### src/rtl/dm_arbiter.sv
// dm_arbiter
// Two-port arbiter and burst sequencer in front of a single-port word data
// memory. At most one memory access is issued per cycle.
//
// Ports:
//   clk, Reset            clock and synchronous active-high reset
//   p0_*                  port 0 (pipeline MEM stage): single-beat accesses,
//                         normally highest priority; p0_gnt is combinational
//   p1_*                  port 1 (bulk requester): bursts of 1..16 words with
//                         auto-incremented, wrapping addresses; p1_gnt marks
//                         acceptance, p1_beat marks each executing beat,
//                         p1_done pulses the cycle after the last beat
//   mem_*                 memory side; mem_rdata is combinational read data
//
// A starvation counter (wait_cnt) forces one port 1 beat after MAX_WAIT
// consecutive cycles in which port 0 took the memory from a pending port 1.
module dm_arbiter #(
  parameter int MAX_WAIT = 4
) (
  input  logic        clk,
  input  logic        Reset,
  input  logic        p0_req,
  input  logic        p0_we,
  input  logic [31:0] p0_addr,
  input  logic [31:0] p0_wdata,
  input  logic [3:0]  p0_be,
  output logic        p0_gnt,
  output logic [31:0] p0_rdata,
  output logic        p0_rvalid,
  input  logic        p1_req,
  input  logic        p1_we,
  input  logic [31:0] p1_addr,
  input  logic [3:0]  p1_len,
  input  logic [31:0] p1_wdata,
  output logic        p1_gnt,
  output logic        p1_beat,
  output logic [3:0]  p1_beat_idx,
  output logic [31:0] p1_rdata,
  output logic        p1_rvalid,
  output logic        p1_done,
  output logic        mem_we,
  output logic [31:0] mem_addr,
  output logic [31:0] mem_wdata,
  output logic [3:0]  mem_be,
  input  logic [31:0] mem_rdata
);

  typedef enum logic {IDLE, BURST} state_t;

  localparam logic [3:0] MAX_WAIT_C = 4'(MAX_WAIT);

  state_t      state_q, state_d;
  logic [3:0]  wait_cnt_q, wait_cnt_d;
  logic [31:0] base_q, base_d;
  logic [3:0]  len_q, len_d;
  logic        we_q, we_d;
  logic [3:0]  idx_q, idx_d;
  logic [31:0] p0_rdata_q, p0_rdata_d;
  logic        p0_rvalid_q, p0_rvalid_d;
  logic [31:0] p1_rdata_q, p1_rdata_d;
  logic        p1_rvalid_q, p1_rvalid_d;
  logic        p1_done_q, p1_done_d;

  logic        p1_pending;
  logic        serve_p0;
  logic        serve_p1;
  logic [31:0] beat_addr;
  logic        beat_we;

  // Arbitration. Port 1 normally yields to port 0 but wins once the
  // starvation counter has reached MAX_WAIT. Nothing is served while Reset
  // is high, so the memory sees no write in the reset cycle.
  always_comb begin
    p1_pending = (state_q == IDLE && p1_req) || (state_q == BURST);
    serve_p1   = !Reset && p1_pending && (!p0_req || wait_cnt_q == MAX_WAIT_C);
    serve_p0   = !Reset && p0_req && !serve_p1;
    // In IDLE the beat being served is beat 0 of a burst accepted right now,
    // so its address and direction come straight from the request inputs.
    if (state_q == IDLE) begin
      beat_addr = p1_addr & ~32'd3;
      beat_we   = p1_we;
    end else begin
      beat_addr = base_q + {26'd0, idx_q, 2'b00};
      beat_we   = we_q;
    end
  end

  // State register: every flop of the block, with synchronous reset. An
  // in-flight burst is simply dropped; no p1_done is produced for it.
  always_ff @(posedge clk) begin
    if (Reset) begin
      state_q     <= IDLE;
      wait_cnt_q  <= 4'd0;
      base_q      <= 32'd0;
      len_q       <= 4'd0;
      we_q        <= 1'b0;
      idx_q       <= 4'd0;
      p0_rdata_q  <= 32'd0;
      p0_rvalid_q <= 1'b0;
      p1_rdata_q  <= 32'd0;
      p1_rvalid_q <= 1'b0;
      p1_done_q   <= 1'b0;
    end else begin
      state_q     <= state_d;
      wait_cnt_q  <= wait_cnt_d;
      base_q      <= base_d;
      len_q       <= len_d;
      we_q        <= we_d;
      idx_q       <= idx_d;
      p0_rdata_q  <= p0_rdata_d;
      p0_rvalid_q <= p0_rvalid_d;
      p1_rdata_q  <= p1_rdata_d;
      p1_rvalid_q <= p1_rvalid_d;
      p1_done_q   <= p1_done_d;
    end
  end

  // Next-state logic: burst sequencing, starvation counter and read capture.
  always_comb begin
    state_d     = state_q;
    wait_cnt_d  = wait_cnt_q;
    base_d      = base_q;
    len_d       = len_q;
    we_d        = we_q;
    idx_d       = idx_q;
    p0_rdata_d  = p0_rdata_q;
    p0_rvalid_d = 1'b0;
    p1_rdata_d  = p1_rdata_q;
    p1_rvalid_d = 1'b0;
    p1_done_d   = 1'b0;

    // Read data registers hold their last value between reads.
    if (serve_p0 && !p0_we) begin
      p0_rdata_d  = mem_rdata;
      p0_rvalid_d = 1'b1;
    end
    if (serve_p1 && !beat_we) begin
      p1_rdata_d  = mem_rdata;
      p1_rvalid_d = 1'b1;
    end

    // The counter only runs while port 1 is actually being held off by port 0.
    if (!p1_pending || serve_p1) begin
      wait_cnt_d = 4'd0;
    end else if (serve_p0 && wait_cnt_q != MAX_WAIT_C) begin
      wait_cnt_d = wait_cnt_q + 4'd1;
    end

    if (serve_p1) begin
      if (state_q == IDLE) begin
        base_d = p1_addr & ~32'd3;
        len_d  = p1_len;
        we_d   = p1_we;
        if (p1_len == 4'd0) begin
          p1_done_d = 1'b1;
        end else begin
          idx_d   = 4'd1;
          state_d = BURST;
        end
      end else if (idx_q == len_q) begin
        idx_d     = 4'd0;
        state_d   = IDLE;
        p1_done_d = 1'b1;
      end else begin
        idx_d = idx_q + 4'd1;
      end
    end
  end

  // Output logic: grants and the memory-side mux. Memory outputs are driven
  // to zero when no access is issued.
  always_comb begin
    p0_gnt      = serve_p0;
    p1_beat     = serve_p1;
    p1_gnt      = serve_p1 && (state_q == IDLE);
    p1_beat_idx = (!Reset && state_q == BURST) ? idx_q : 4'd0;
    p0_rdata    = p0_rdata_q;
    p0_rvalid   = p0_rvalid_q;
    p1_rdata    = p1_rdata_q;
    p1_rvalid   = p1_rvalid_q;
    p1_done     = p1_done_q;
    mem_we      = 1'b0;
    mem_addr    = 32'd0;
    mem_wdata   = 32'd0;
    mem_be      = 4'd0;
    if (serve_p1) begin
      mem_we    = beat_we;
      mem_addr  = beat_addr;
      mem_wdata = p1_wdata;
      mem_be    = 4'hF;
    end else if (serve_p0) begin
      mem_we    = p0_we;
      mem_addr  = p0_addr;
      mem_wdata = p0_wdata;
      mem_be    = p0_be;
    end
  end

endmodule

### config.mk
export PLATFORM = asap7
export DESIGN_NAME = dm_arbiter
export DESIGN_NICKNAME = d
export VERILOG_FILES = /design/src/rtl/dm_arbiter.sv
export SDC_FILE = /design/constraint.sdc
export NUM_CORES = 1
export LEC_CHECK = 0
export BUFFER_PORTS_ARGS = -buffer_cell BUFx2_ASAP7_75t_R
export CORE_ASPECT_RATIO = 1.2
export CORE_UTILIZATION = 35
export CORNER = TC
export DETAILED_ROUTE_END_ITERATION = 10
export GPL_ROUTABILITY_DRIVEN = 0
export PLACE_DENSITY = 0.75
export SYNTH_ARGS = -nofsm -noshare
export SYNTH_HDL_FRONTEND = slang
export SYNTH_SLANG_ARGS = --single-unit
### constraint.sdc
# times in ps, capacitances in fF
create_clock -name clk -period 660 [get_ports clk]
set_input_delay 66 -clock clk [delete_from_list [all_inputs] [get_ports clk]]
set_output_delay 66 -clock clk [all_outputs]
set_load 1 [all_outputs]
### Word level (Yosys, flattened, before mapping)

Index checks and enable logic that the tools add are counted.

* add/subtract/negate cells: 3
* bitwise operators: 2
* reductions and logical operators: 24
* multiplexer cells: 22
* equality and inequality tests: 4

Operators by type and width (count)
* $mux 32: 5
* $add 32x6->32: 1
* $mux 4: 6
* $mux 1: 11
* $logic_and 1x1->1: 10
* $add 4x1->4 const B: 2
* $logic_not 1->1: 6
* $eq 4x3->1 const B: 1
* $eq 4x4->1: 1
* $logic_not 4->1: 1
* $ne 4x3->1 const B: 1
* $reduce_and 2->1: 2
* $reduce_or 2->1: 2
* $logic_or 1x1->1: 3
* $ne 2x2->1 const B: 1
* $not 1->1: 2

* register bits: 111
* input bits: 174

### Depth between registers and ports, before layout

Gate-level depths: netlist of the first run.

* depth after elaboration: 9
* mapped depth: 10
* gate-level depth less buffers: 8

### Worst setup path after synthesis of the first run

OpenSTA, ideal clock, no wires.

* path kind: flip-flop to output port
* start point: register idx_q[0]
* end point: output port mem_addr[18]
* path buffers: 2
* path slack: 246.8 ps
* cell stages (with the launch flop): 11
* arrival: 347.2 ps
* cells stage by stage: DFFHQNx1 > BUFx2 > OR2x2 > INVx1 > FAx1 > MAJx2 > MAJx2 > BUFx3 > OR4x1 > XOR2x2 > AO222x2

* word-level cells in the longest chain between the ends: 3

Ends and longest elaborated chain
* start, declared: RTL line 57 `logic [3:0] idx_q, idx_d;`
* start signal, assigned: RTL line 109 `idx_q <= idx_d;`
* $add 32x6->32: RTL line 83 `beat_addr = base_q + {26'd0, idx_q, 2'b00};`
* $mux 32: RTL line 79 `if (state_q == IDLE) begin`
* $mux 32: RTL line 186 `if (serve_p1) begin`
* end, declared: RTL line 42 `output logic [31:0] mem_addr,`

Every way passes these cells.

### Worst setup path after layout of the first run

* start point: register idx_q[0]
* end point: output port mem_addr[27]

Same word-level chain as after synthesis.

==> flow_metrics.py, run 1 <==
metrics = {
    "status": {
        "status": "finished clean",
    },
    "timing": {
        "fin_crit_sh": 0.854,
        "hold_violations": 0,
        "rsz0062_at_grt": "no",
        "drv_slew": 0,
        "fmaxAchievable_ghz": 1.77,
        "fin_tns_setup_ps": 0,
        "slew_headroom": 0.126,
        "final.min_clock_period_ps": 564,
        "setup-violations-final": 0,
        "timing_worst_slew_pin_value_ps": 280,
        "skew_ps": 4.52,
    },
    "critical_path": {
        "end_kind": "output port",
        "cp.required_ps": 594,
        "path_cells": "OR2x2 > INVx1 > FAx1 > MAJx2 > MAJx2 > OR3x1 > XOR2x2 > AO222x2 > BUFx2",
        "cp-start-kind": "flip-flop",
        "crit_family": "adder cells",
        "worstPathArrival_ps": 498,
        "cp_common_cell": "MAJx2",
        "critPathMaxFanout": 21,
        "max_stage_delay_ps": 87,
        "cp_num_buf_inv": 2,
        "slowest_stage": "DFFHQNx1",
        "critPathKind": "flip-flop to output port",
    },
    "floorplanning": {
        "die_area_sq_um": 312,
        "pin_count": 317,
        "die_x_um": 16.3,
        "start_util": 0.354,
        "core_sq_um": 242,
        "std_cell_rows": 63,
        "die_height_um": 19.1,
    },
    "power_and_ir_drop": {
        "power.density_mw_per_mm2": 4200,
        "peakVddDrop_mv": 1.73,
        "leakagePower_nw": 105,
        "totalPowerFinal_mw": 0.469,
    },
    "yosys": {
        "ys_seq_area_frac": 0.377,
        "synth_nets": 841,
        "synth_top_cell_area_share": 0.377,
        "ys_ff_latch": 111,
        "synth_cells": 666,
        "yosys_warnings": 1,
        "synth_area_per_cell_sq_um": 0.129,
        "yosysTopAreaCell": "DFFHQNx1",
        "synth_area_leaders": "DFFHQNx1 38%, OA211x2 9.2%, AO32x1 4.8%",
        "synth_area_sq_um": 85.8,
        "synth.distinct_cells": 33,
    },
    "final_layout": {
        "finalInstanceArea_sq_um": 112,
        "final_nets": 1114,
        "areaGrowthSynthToFinish_pct": 30.1,
        "drive_gt1_frac": 0.550,
        "most-common-layout-cells": "314 x BUFx2, 111 x DFFHQNx1, 83 x INVx1",
        "n_antenna_cell": 0,
        "instances_no_fill": 1070,
        "final_util": 0.460,
        "final_common_cell": "BUFx2",
    },
    "route": {
        "drc": 0,
        "drtIter0Drc": 202,
        "postRouteAntennaNets": 0,
        "vias": 7635,
        "wire_per_inst_um": 2.30,
        "wirelength_um": 2460,
        "avgViaCountPerCell": 7.14,
        "firstDrtPassIters": 4,
    },
    "grt": {
        "grtUsagem2": 0.206,
        "grt_use_m3": 0.164,
        "grt_max_degree": 67,
        "grt_use_total": 0.0916,
        "grt_pass1_wl_um": 3700,
        "use_m4": 0.0402,
        "grt_pass1_vias": 7195,
        "grt_busiest_layer": "M2",
        "gr-total-overflow": 0,
    },
    "hold_path": {
        "hp-class": "primary input to flip-flop",
    },
    "cts": {
        "h-tree-depth": 3,
        "hold_buffers": 0,
        "postCtsSetupBuffers": 0,
        "cts_resized": 0,
        "clock_latency_ps": 68,
        "clockBufferDepth": 2,
        "cts.root.buffer_cell": "BUFx4",
        "cts_tree": "built",
        "numCtsBuffers": 9,
        "clock_sink_count": 111,
        "clkSlewWorstSetupHoldPaths_ps": 36,
    },
    "placed_design": {
        "dp_hpwl_um": 1840,
        "portBuffers": 314,
        "dpl_cell_area_sq_um": 108,
        "place_inst": 1054,
    },
    "run": {
        "cap_violations": 0,
    },
}
-- state kept, by name, summed over array words and instances, names as in the netlist, 4 cells and up --
register,count
p0_rdata,32
p1_rdata,32
base_q,30
idx_q,4
len_q,4
wait_cnt_q,4
-- area by class of cell --
cell class | count | area [sq um]
fill | 1235 | 131
timing repair buffer | 319 | 23.3
sequential | 111 | 32.4
tap | 126 | 3.67
clock buffer | 13 | 2.35
multi-input combinational | 414 | 45.4
clock inverter | 3 | 0.787
inverter | 84 | 3.69
-- worst paths after layout --
check        cells after the start                      start  slack, ps                        end
max                              9      idx_q[0]$_SDFFE_PP0P_         96               mem_addr[27]
min                              2              mem_rdata[15]         12  p0_rdata[15]$_SDFFE_PP0P_
max reg2reg                      6       state_q$_SDFFE_PP0P_        241   p0_rdata[1]$_SDFFE_PP0P_
min reg2reg                      2  p1_rdata[24]$_SDFFE_PP0P_         75  p1_rdata[24]$_SDFFE_PP0P_
-- per-stage QoR --
step	worst slack [ps]	hold WS, ps
finish	96.2	12.0
CTS	96.5	9.01
global route	79.2	7.78
detailed placement	170	75.5
floorplan	247	64.1
global placement	173	75.4
-- synth_stat cells --
master    number
AND2x2        17
AND3x1        40
AND4x1         1
AO211x2        1
AO21x1        44
AO221x1        5
AO222x2       21
AO22x1         1
AO31x2         2
AO32x1        35
AOI221x1       2
AOI22x1        1
BUFx2         49
BUFx3          7
BUFx4f         1
DFFHQNx1     111
FAx1           1
INVx1         84
MAJx2          4
NAND2x1       39
NOR2x1        13
NOR3x1         2
OA211x2       68
OA21x2         5
OA31x2         1
OAI21x1       12
OR2x2         37
OR3x1         16
OR4x1         12
OR4x2          1
OR5x1          7
XNOR2x2        5
XOR2x2        21
-- logic make-up after synthesis --
family,share of synthesized area
xor gates and xnor gates,0.0486
DFF,0.377
and+or+nand+nor,0.195
AOI/OAI and AO/OA,0.277
buffers and inverters,0.0930
adders and majority gates,0.00850
-- where the power goes --
part	total (mW)	switching [mW]	internal, mW
sequential	0.221	0.00810	0.213
combinational	0.0983	0.0437	0.0546
clock	0.150	0.0734	0.0763
-- layer usage --
metal	wire length (um)	vias to the layer above	part of all wire
M5	209	0	0.085
M3	1040	556	0.42
M6	0	0	0
M2	900	3939	0.37
M4	313	206	0.13
M7	0	-	0
M1	-	2934	-
(Power assumes the default switching activity.)
==> run 2, diff against run 1 <==
==> constraint.sdc (replaced) <==
# times in ps, capacitances in fF
create_clock -name clk -period 660 [get_ports clk]
set_input_delay 66 -clock clk [delete_from_list [all_inputs] [get_ports clk]]
set_output_delay 66 -clock clk [all_outputs]
set_load 5 [all_outputs]
==> flow_metrics.py, run 2 (synthesized netlist as in run 1, its figures left out) <==
metrics = {
    "cts": {
        "cts.root.buffer_cell": "BUFx4",
        "numCtsBuffers": 9,
        "h-tree-depth": 3,
        "hold_buffers": 0,
        "postCtsSetupBuffers": 0,
        "clkSlewWorstSetupHoldPaths_ps": 37,
        "cts_tree": "built",
        "clockBufferDepth": 2,
        "clock_sink_count": 111,
        "cts_resized": 0,
        "clock_latency_ps": 68,
    },
    "critical_path": {
        "slowest_stage": "DFFHQNx1",
        "timing.rr.end": "p0_rdata[23]$_SDFFE_PP0P_",
        "path_cells": "OR2x2 > INVx1 > FAx1 > MAJx2 > MAJx2 > OR3x1 > XOR2x2 > AO222x2 > BUFx2",
        "timing.rr.start": "state_q$_SDFFE_PP0P_",
        "cp_num_buf_inv": 2,
        "r2r_slack_ps": 244,
        "critPathKind": "flip-flop to output port",
        "cp-start-kind": "flip-flop",
        "crit_family": "adder cells",
        "critPathMaxFanout": 21,
        "end_kind": "output port",
        "cp_common_cell": "MAJx2",
        "cp.required_ps": 594,
        "rr_worst_depth": 6,
        "max_stage_delay_ps": 90,
        "worstPathArrival_ps": 509,
    },
    "final_layout": {
        "most-common-layout-cells": "314 x BUFx2, 111 x DFFHQNx1, 83 x INVx1",
        "final_nets": 1114,
        "final_util": 0.459,
        "n_antenna_cell": 0,
        "areaGrowthSynthToFinish_pct": 29.8,
        "drive_gt1_frac": 0.550,
        "final_common_cell": "BUFx2",
        "fillCellCount": 1274,
        "finalInstanceArea_sq_um": 111,
    },
    "grt": {
        "gr-total-overflow": 0,
        "grt_pass1_wl_um": 3660,
        "grt_pass1_vias": 7155,
        "grt_use_total": 0.0915,
        "grt_max_degree": 67,
    },
    "timing": {
        "drv_slew": 0,
        "fmaxAchievable_ghz": 1.74,
        "fin_tns_setup_ps": 0,
        "setup-violations-final": 0,
        "skew_ps": 4.40,
        "setup_ws_ps": 85.0,
        "fin_crit_sh": 0.871,
        "timing_worst_slew_pin_value_ps": 234,
        "slew_headroom": 0.270,
        "final.min_clock_period_ps": 575,
        "rsz0062_at_grt": "no",
        "hold_violations": 0,
    },
    "route": {
        "drc": 0,
        "postRouteAntennaNets": 0,
        "firstDrtPassIters": 4,
        "routed-wl-m4_um": 318,
        "vias": 7756,
        "drtIter0Drc": 227,
        "avgViaCountPerCell": 7.25,
        "m2Wirelength_um": 886,
        "wire_per_inst_um": 2.31,
        "m3_length_um": 1050,
        "wirelength_um": 2470,
    },
    "floorplanning": {
        "die_height_um": 19.1,
        "start_util": 0.354,
        "std_cell_rows": 63,
        "core_sq_um": 242,
        "pin_count": 317,
        "die_area_sq_um": 312,
        "die_x_um": 16.3,
    },
    "placed_design": {
        "dp_hpwl_um": 1830,
        "dpl_cell_area_sq_um": 108,
        "place_ws_ps": 169,
        "portBuffers": 314,
    },
    "power_and_ir_drop": {
        "comb_power_share": 0.256,
        "leakagePower_nw": 104,
        "switchingPower_mw": 0.150,
        "clock_power_share": 0.287,
        "power.density_mw_per_mm2": 4340,
        "peakVddDrop_mv": 1.73,
        "totalPowerFinal_mw": 0.484,
        "internal_power_mw": 0.333,
        "sw_frac_of_total": 0.310,
        "power_frac_seq": 0.457,
    },
    "hold_path": {
        "hold_end": "p0_rdata[10]$_SDFFE_PP0P_",
        "min_from": "mem_rdata[10]",
        "hp-class": "primary input to flip-flop",
        "hold_depth": 2,
    },
    "run": {
        "cap_violations": 0,
    },
    "status": {
        "status": "finished clean",
    },
}
-- run 2: cell types whose count changed in the layout (fill, tap and decap cells not counted), sizes merged --
cell | previous run | this run
INV | 85 | 86
BUF | 332 | 331
-- run 2: worst reg2reg max path, delay by kind of cell, from the launching register on --
family | cells | stage delay (ps)
buffers and inverters | 3 | 114
AOI/OAI and AO/OA | 3 | 211
DFF | 1 | 89
-- run 2: layout make-up --
type | count | area (sq um) | share of cell area
repair buffers | 319 | 23.3 | 0.210
multi-input cells | 414 | 45.4 | 0.408
well taps | 126 | 3.67 | 0.0330
clock inverters | 4 | 0.860 | 0.00773
flip-flops and latches | 111 | 32.4 | 0.291
clock buffers | 12 | 2.00 | 0.0179
inverters | 84 | 3.69 | 0.0331
-- run 2: worst max-delay path by stage --
stage               slack [ps]  cells after the start      endpoint                   from
floorplan                  236                     10  mem_addr[18]  idx_q[0]$_SDFFE_PP0P_
global placement           172                      9  mem_addr[27]  idx_q[0]$_SDFFE_PP0P_
detailed placement         169                      9  mem_addr[27]  idx_q[0]$_SDFFE_PP0P_
CTS                         87                      9  mem_addr[27]  idx_q[0]$_SDFFE_PP0P_
global route                70                      9  mem_addr[27]  idx_q[0]$_SDFFE_PP0P_
finish                      85                      9  mem_addr[27]  idx_q[0]$_SDFFE_PP0P_
-- run 2: metrics by stage --
stage                     hold slack [ps]  instances
after floorplan                      64.1        666
after global placement               75.3       1054
after detailed placement             75.4       1054
after CTS                            8.50       1070
after global routing                 5.52       1070
final                                11.9       1070
-- run 2: metal layers --
metal / part of all wire / global-route usage / up-vias
M1: - / - / 2934
M2: 0.36 / 0.202 / 4047
M3: 0.43 / 0.163 / 566
M4: 0.13 / 0.0430 / 209
M5: 0.087 / 0.0453 / 0
M6: 0 / 0 / 0
M7: 0 / 0 / -
-- run 2: power by group through the flow --
stage	sequential, mW	combinational [mW]	clock (mW)
final	0.221	0.124	0.139
after global routing	0.221	0.129	0.146
after CTS	0.221	0.124	0.141
after detailed placement	0.230	0.124	0
after global placement	0.230	0.123	0
after floorplan	0.228	0.0843	0
==> run 3, diff against run 2 <==
--- a/config.mk
+++ b/config.mk
@@ -6,7 +6,7 @@
 export NUM_CORES = 1
 export LEC_CHECK = 0
 export BUFFER_PORTS_ARGS = -buffer_cell BUFx2_ASAP7_75t_R
-export CORE_ASPECT_RATIO = 1.2
+export CORE_ASPECT_RATIO = 1.75
 export CORE_UTILIZATION = 35
 export CORNER = TC
 export DETAILED_ROUTE_END_ITERATION = 10
==> flow_metrics.py, run 3 (synthesized netlist as in run 1, its figures left out) <==
metrics = {
    "timing": {
        "drv_slew": 0,
        "rsz0062_at_grt": "no",
        "fmaxAchievable_ghz": 1.73,
        "fin_tns_setup_ps": 0,
        "fin_crit_sh": 0.875,
        "hold_violations": 0,
        "setup-violations-final": 0,
        "slew_headroom": 0.212,
        "timing_worst_slew_pin_value_ps": 252,
        "final.min_clock_period_ps": 577,
        "skew_ps": 5.89,
    },
    "hold_path": {
        "min_from": "mem_rdata[3]",
        "hp-class": "primary input to flip-flop",
    },
    "critical_path": {
        "cp-start-kind": "flip-flop",
        "critPathLaunch": "idx_q[0]$_SDFFE_PP0P_",
        "end_kind": "output port",
        "timing.rr.start": "state_q$_SDFFE_PP0P_",
        "cp.required_ps": 594,
        "critPathKind": "flip-flop to output port",
        "critPathMaxFanout": 21,
        "worstPathArrival_ps": 511,
    },
    "final_layout": {
        "final_util": 0.463,
        "final_common_cell": "BUFx2",
        "most-common-layout-cells": "315 x BUFx2, 111 x DFFHQNx1, 83 x INVx1",
        "areaGrowthSynthToFinish_pct": 30.4,
        "drive_gt1_frac": 0.550,
        "finalInstanceArea_sq_um": 112,
        "n_antenna_cell": 0,
        "final_nets": 1115,
        "instances_no_fill": 1097,
    },
    "route": {
        "wirelength_um": 2620,
        "m2Wirelength_um": 907,
        "wire_per_inst_um": 2.39,
        "vias": 7882,
        "postRouteAntennaNets": 0,
        "m3_length_um": 1200,
        "firstDrtPassIters": 4,
        "avgViaCountPerCell": 7.19,
        "drtIter0Drc": 170,
        "drc": 0,
        "routed-wl-m4_um": 271,
    },
    "cts": {
        "clock_sink_count": 111,
        "postCtsSetupBuffers": 0,
        "cts_resized": 0,
        "numCtsBuffers": 9,
        "clkSlewWorstSetupHoldPaths_ps": 35,
        "cts.root.buffer_cell": "BUFx4",
        "clockBufferDepth": 2,
        "clock_latency_ps": 70,
        "hold_buffers": 0,
        "h-tree-depth": 3,
        "cts_tree": "built",
    },
    "power_and_ir_drop": {
        "sw_frac_of_total": 0.313,
        "switchingPower_mw": 0.150,
        "leakagePower_nw": 104,
        "comb_power_share": 0.260,
        "power_frac_seq": 0.462,
        "totalPowerFinal_mw": 0.479,
        "peakVddDrop_mv": 1.60,
        "power.density_mw_per_mm2": 4280,
        "internal_power_mw": 0.329,
        "clock_power_share": 0.278,
    },
    "placed_design": {
        "place_inst": 1081,
        "dp_hpwl_um": 1990,
        "dpl_cell_area_sq_um": 109,
        "portBuffers": 314,
    },
    "floorplanning": {
        "die_height_um": 22.7,
        "pin_count": 317,
        "start_util": 0.355,
        "die_x_um": 13.8,
        "core_sq_um": 242,
        "die_area_sq_um": 314,
        "std_cell_rows": 76,
    },
    "grt": {
        "grt_pass1_vias": 7215,
        "grt_max_degree": 67,
        "grt_use_total": 0.0968,
        "gr-total-overflow": 0,
        "grt_pass1_wl_um": 3850,
    },
    "status": {
        "status": "finished clean",
    },
    "run": {
        "cap_violations": 0,
    },
}
run 3: changes by cell type in the layout (fill, tap and decap cells not counted):
cell          before  now
INVx5              0    2
BUFx10             1    0
BUFx2            314  315
BUFx3              5    6
CKINVDCx6p67       1    0
INVx3              1    0
INVx6              1    0
INVx8              0    1
run 3: critical path, stage by stage, from the launching register on:
cell and delay (ps):
DFFHQNx1 87, OR2x2 38, INVx1 13, FAx1 26
MAJx2 36, MAJx2 55, OR3x1 63, XOR2x2 34
AO222x2 41, BUFx2 29
run 3: layout make-up:
| class | count | area [sq um] |
|---|---|---|
| Clock buffer | 12 | 1.87 |
| Clock inverter | 4 | 0.671 |
| Fill cell | 1246 | 130 |
| Inverter | 84 | 3.69 |
| Multi-Input combinational cell | 414 | 45.4 |
| Sequential cell | 111 | 32.4 |
| Tap cell | 152 | 4.43 |
| Timing Repair Buffer | 320 | 23.4 |
run 3: path summary, 6_finish.rpt:
kind	endpoint	slack, ps	cells past startpoint
setup / recovery	mem_addr[27]	83	9
hold / removal	p0_rdata[3]$_SDFFE_PP0P_	12	2
setup reg to reg	p0_rdata[4]$_SDFFE_PP0P_	145	5
hold reg to reg	p1_rdata[2]$_SDFFE_PP0P_	75	2
run 3: power groups by stage:
| stage | clock network [mW] | registers, mW | logic (mW) |
|---|---|---|---|
| floorplan | 0 | 0.228 | 0.0843 |
| global placement | 0 | 0.230 | 0.124 |
| detailed placement | 0 | 0.230 | 0.125 |
| CTS | 0.136 | 0.221 | 0.125 |
| global route | 0.142 | 0.222 | 0.129 |
| finish | 0.133 | 0.221 | 0.124 |
run 3: per-stage QoR:
step,hold slack (ps),worst slack (ps)
6_report,11.7,82.8
5_1_grt,6.91,68.2
4_1_cts,9.45,84.9
3_5_place_dp,75.4,160
3_3_place_gp,75.4,159
2_1_floorplan,64.1,236
run 3: routing by layer:
metal / GRT usage / part of all wire / vias up
M1: - / - / 2936
M2: 0.197 / 0.35 / 4102
M3: 0.191 / 0.46 / 618
M4: 0.0397 / 0.10 / 226
M5: 0.0479 / 0.094 / 0
M6: 0 / 0 / 0
M7: 0 / 0 / -
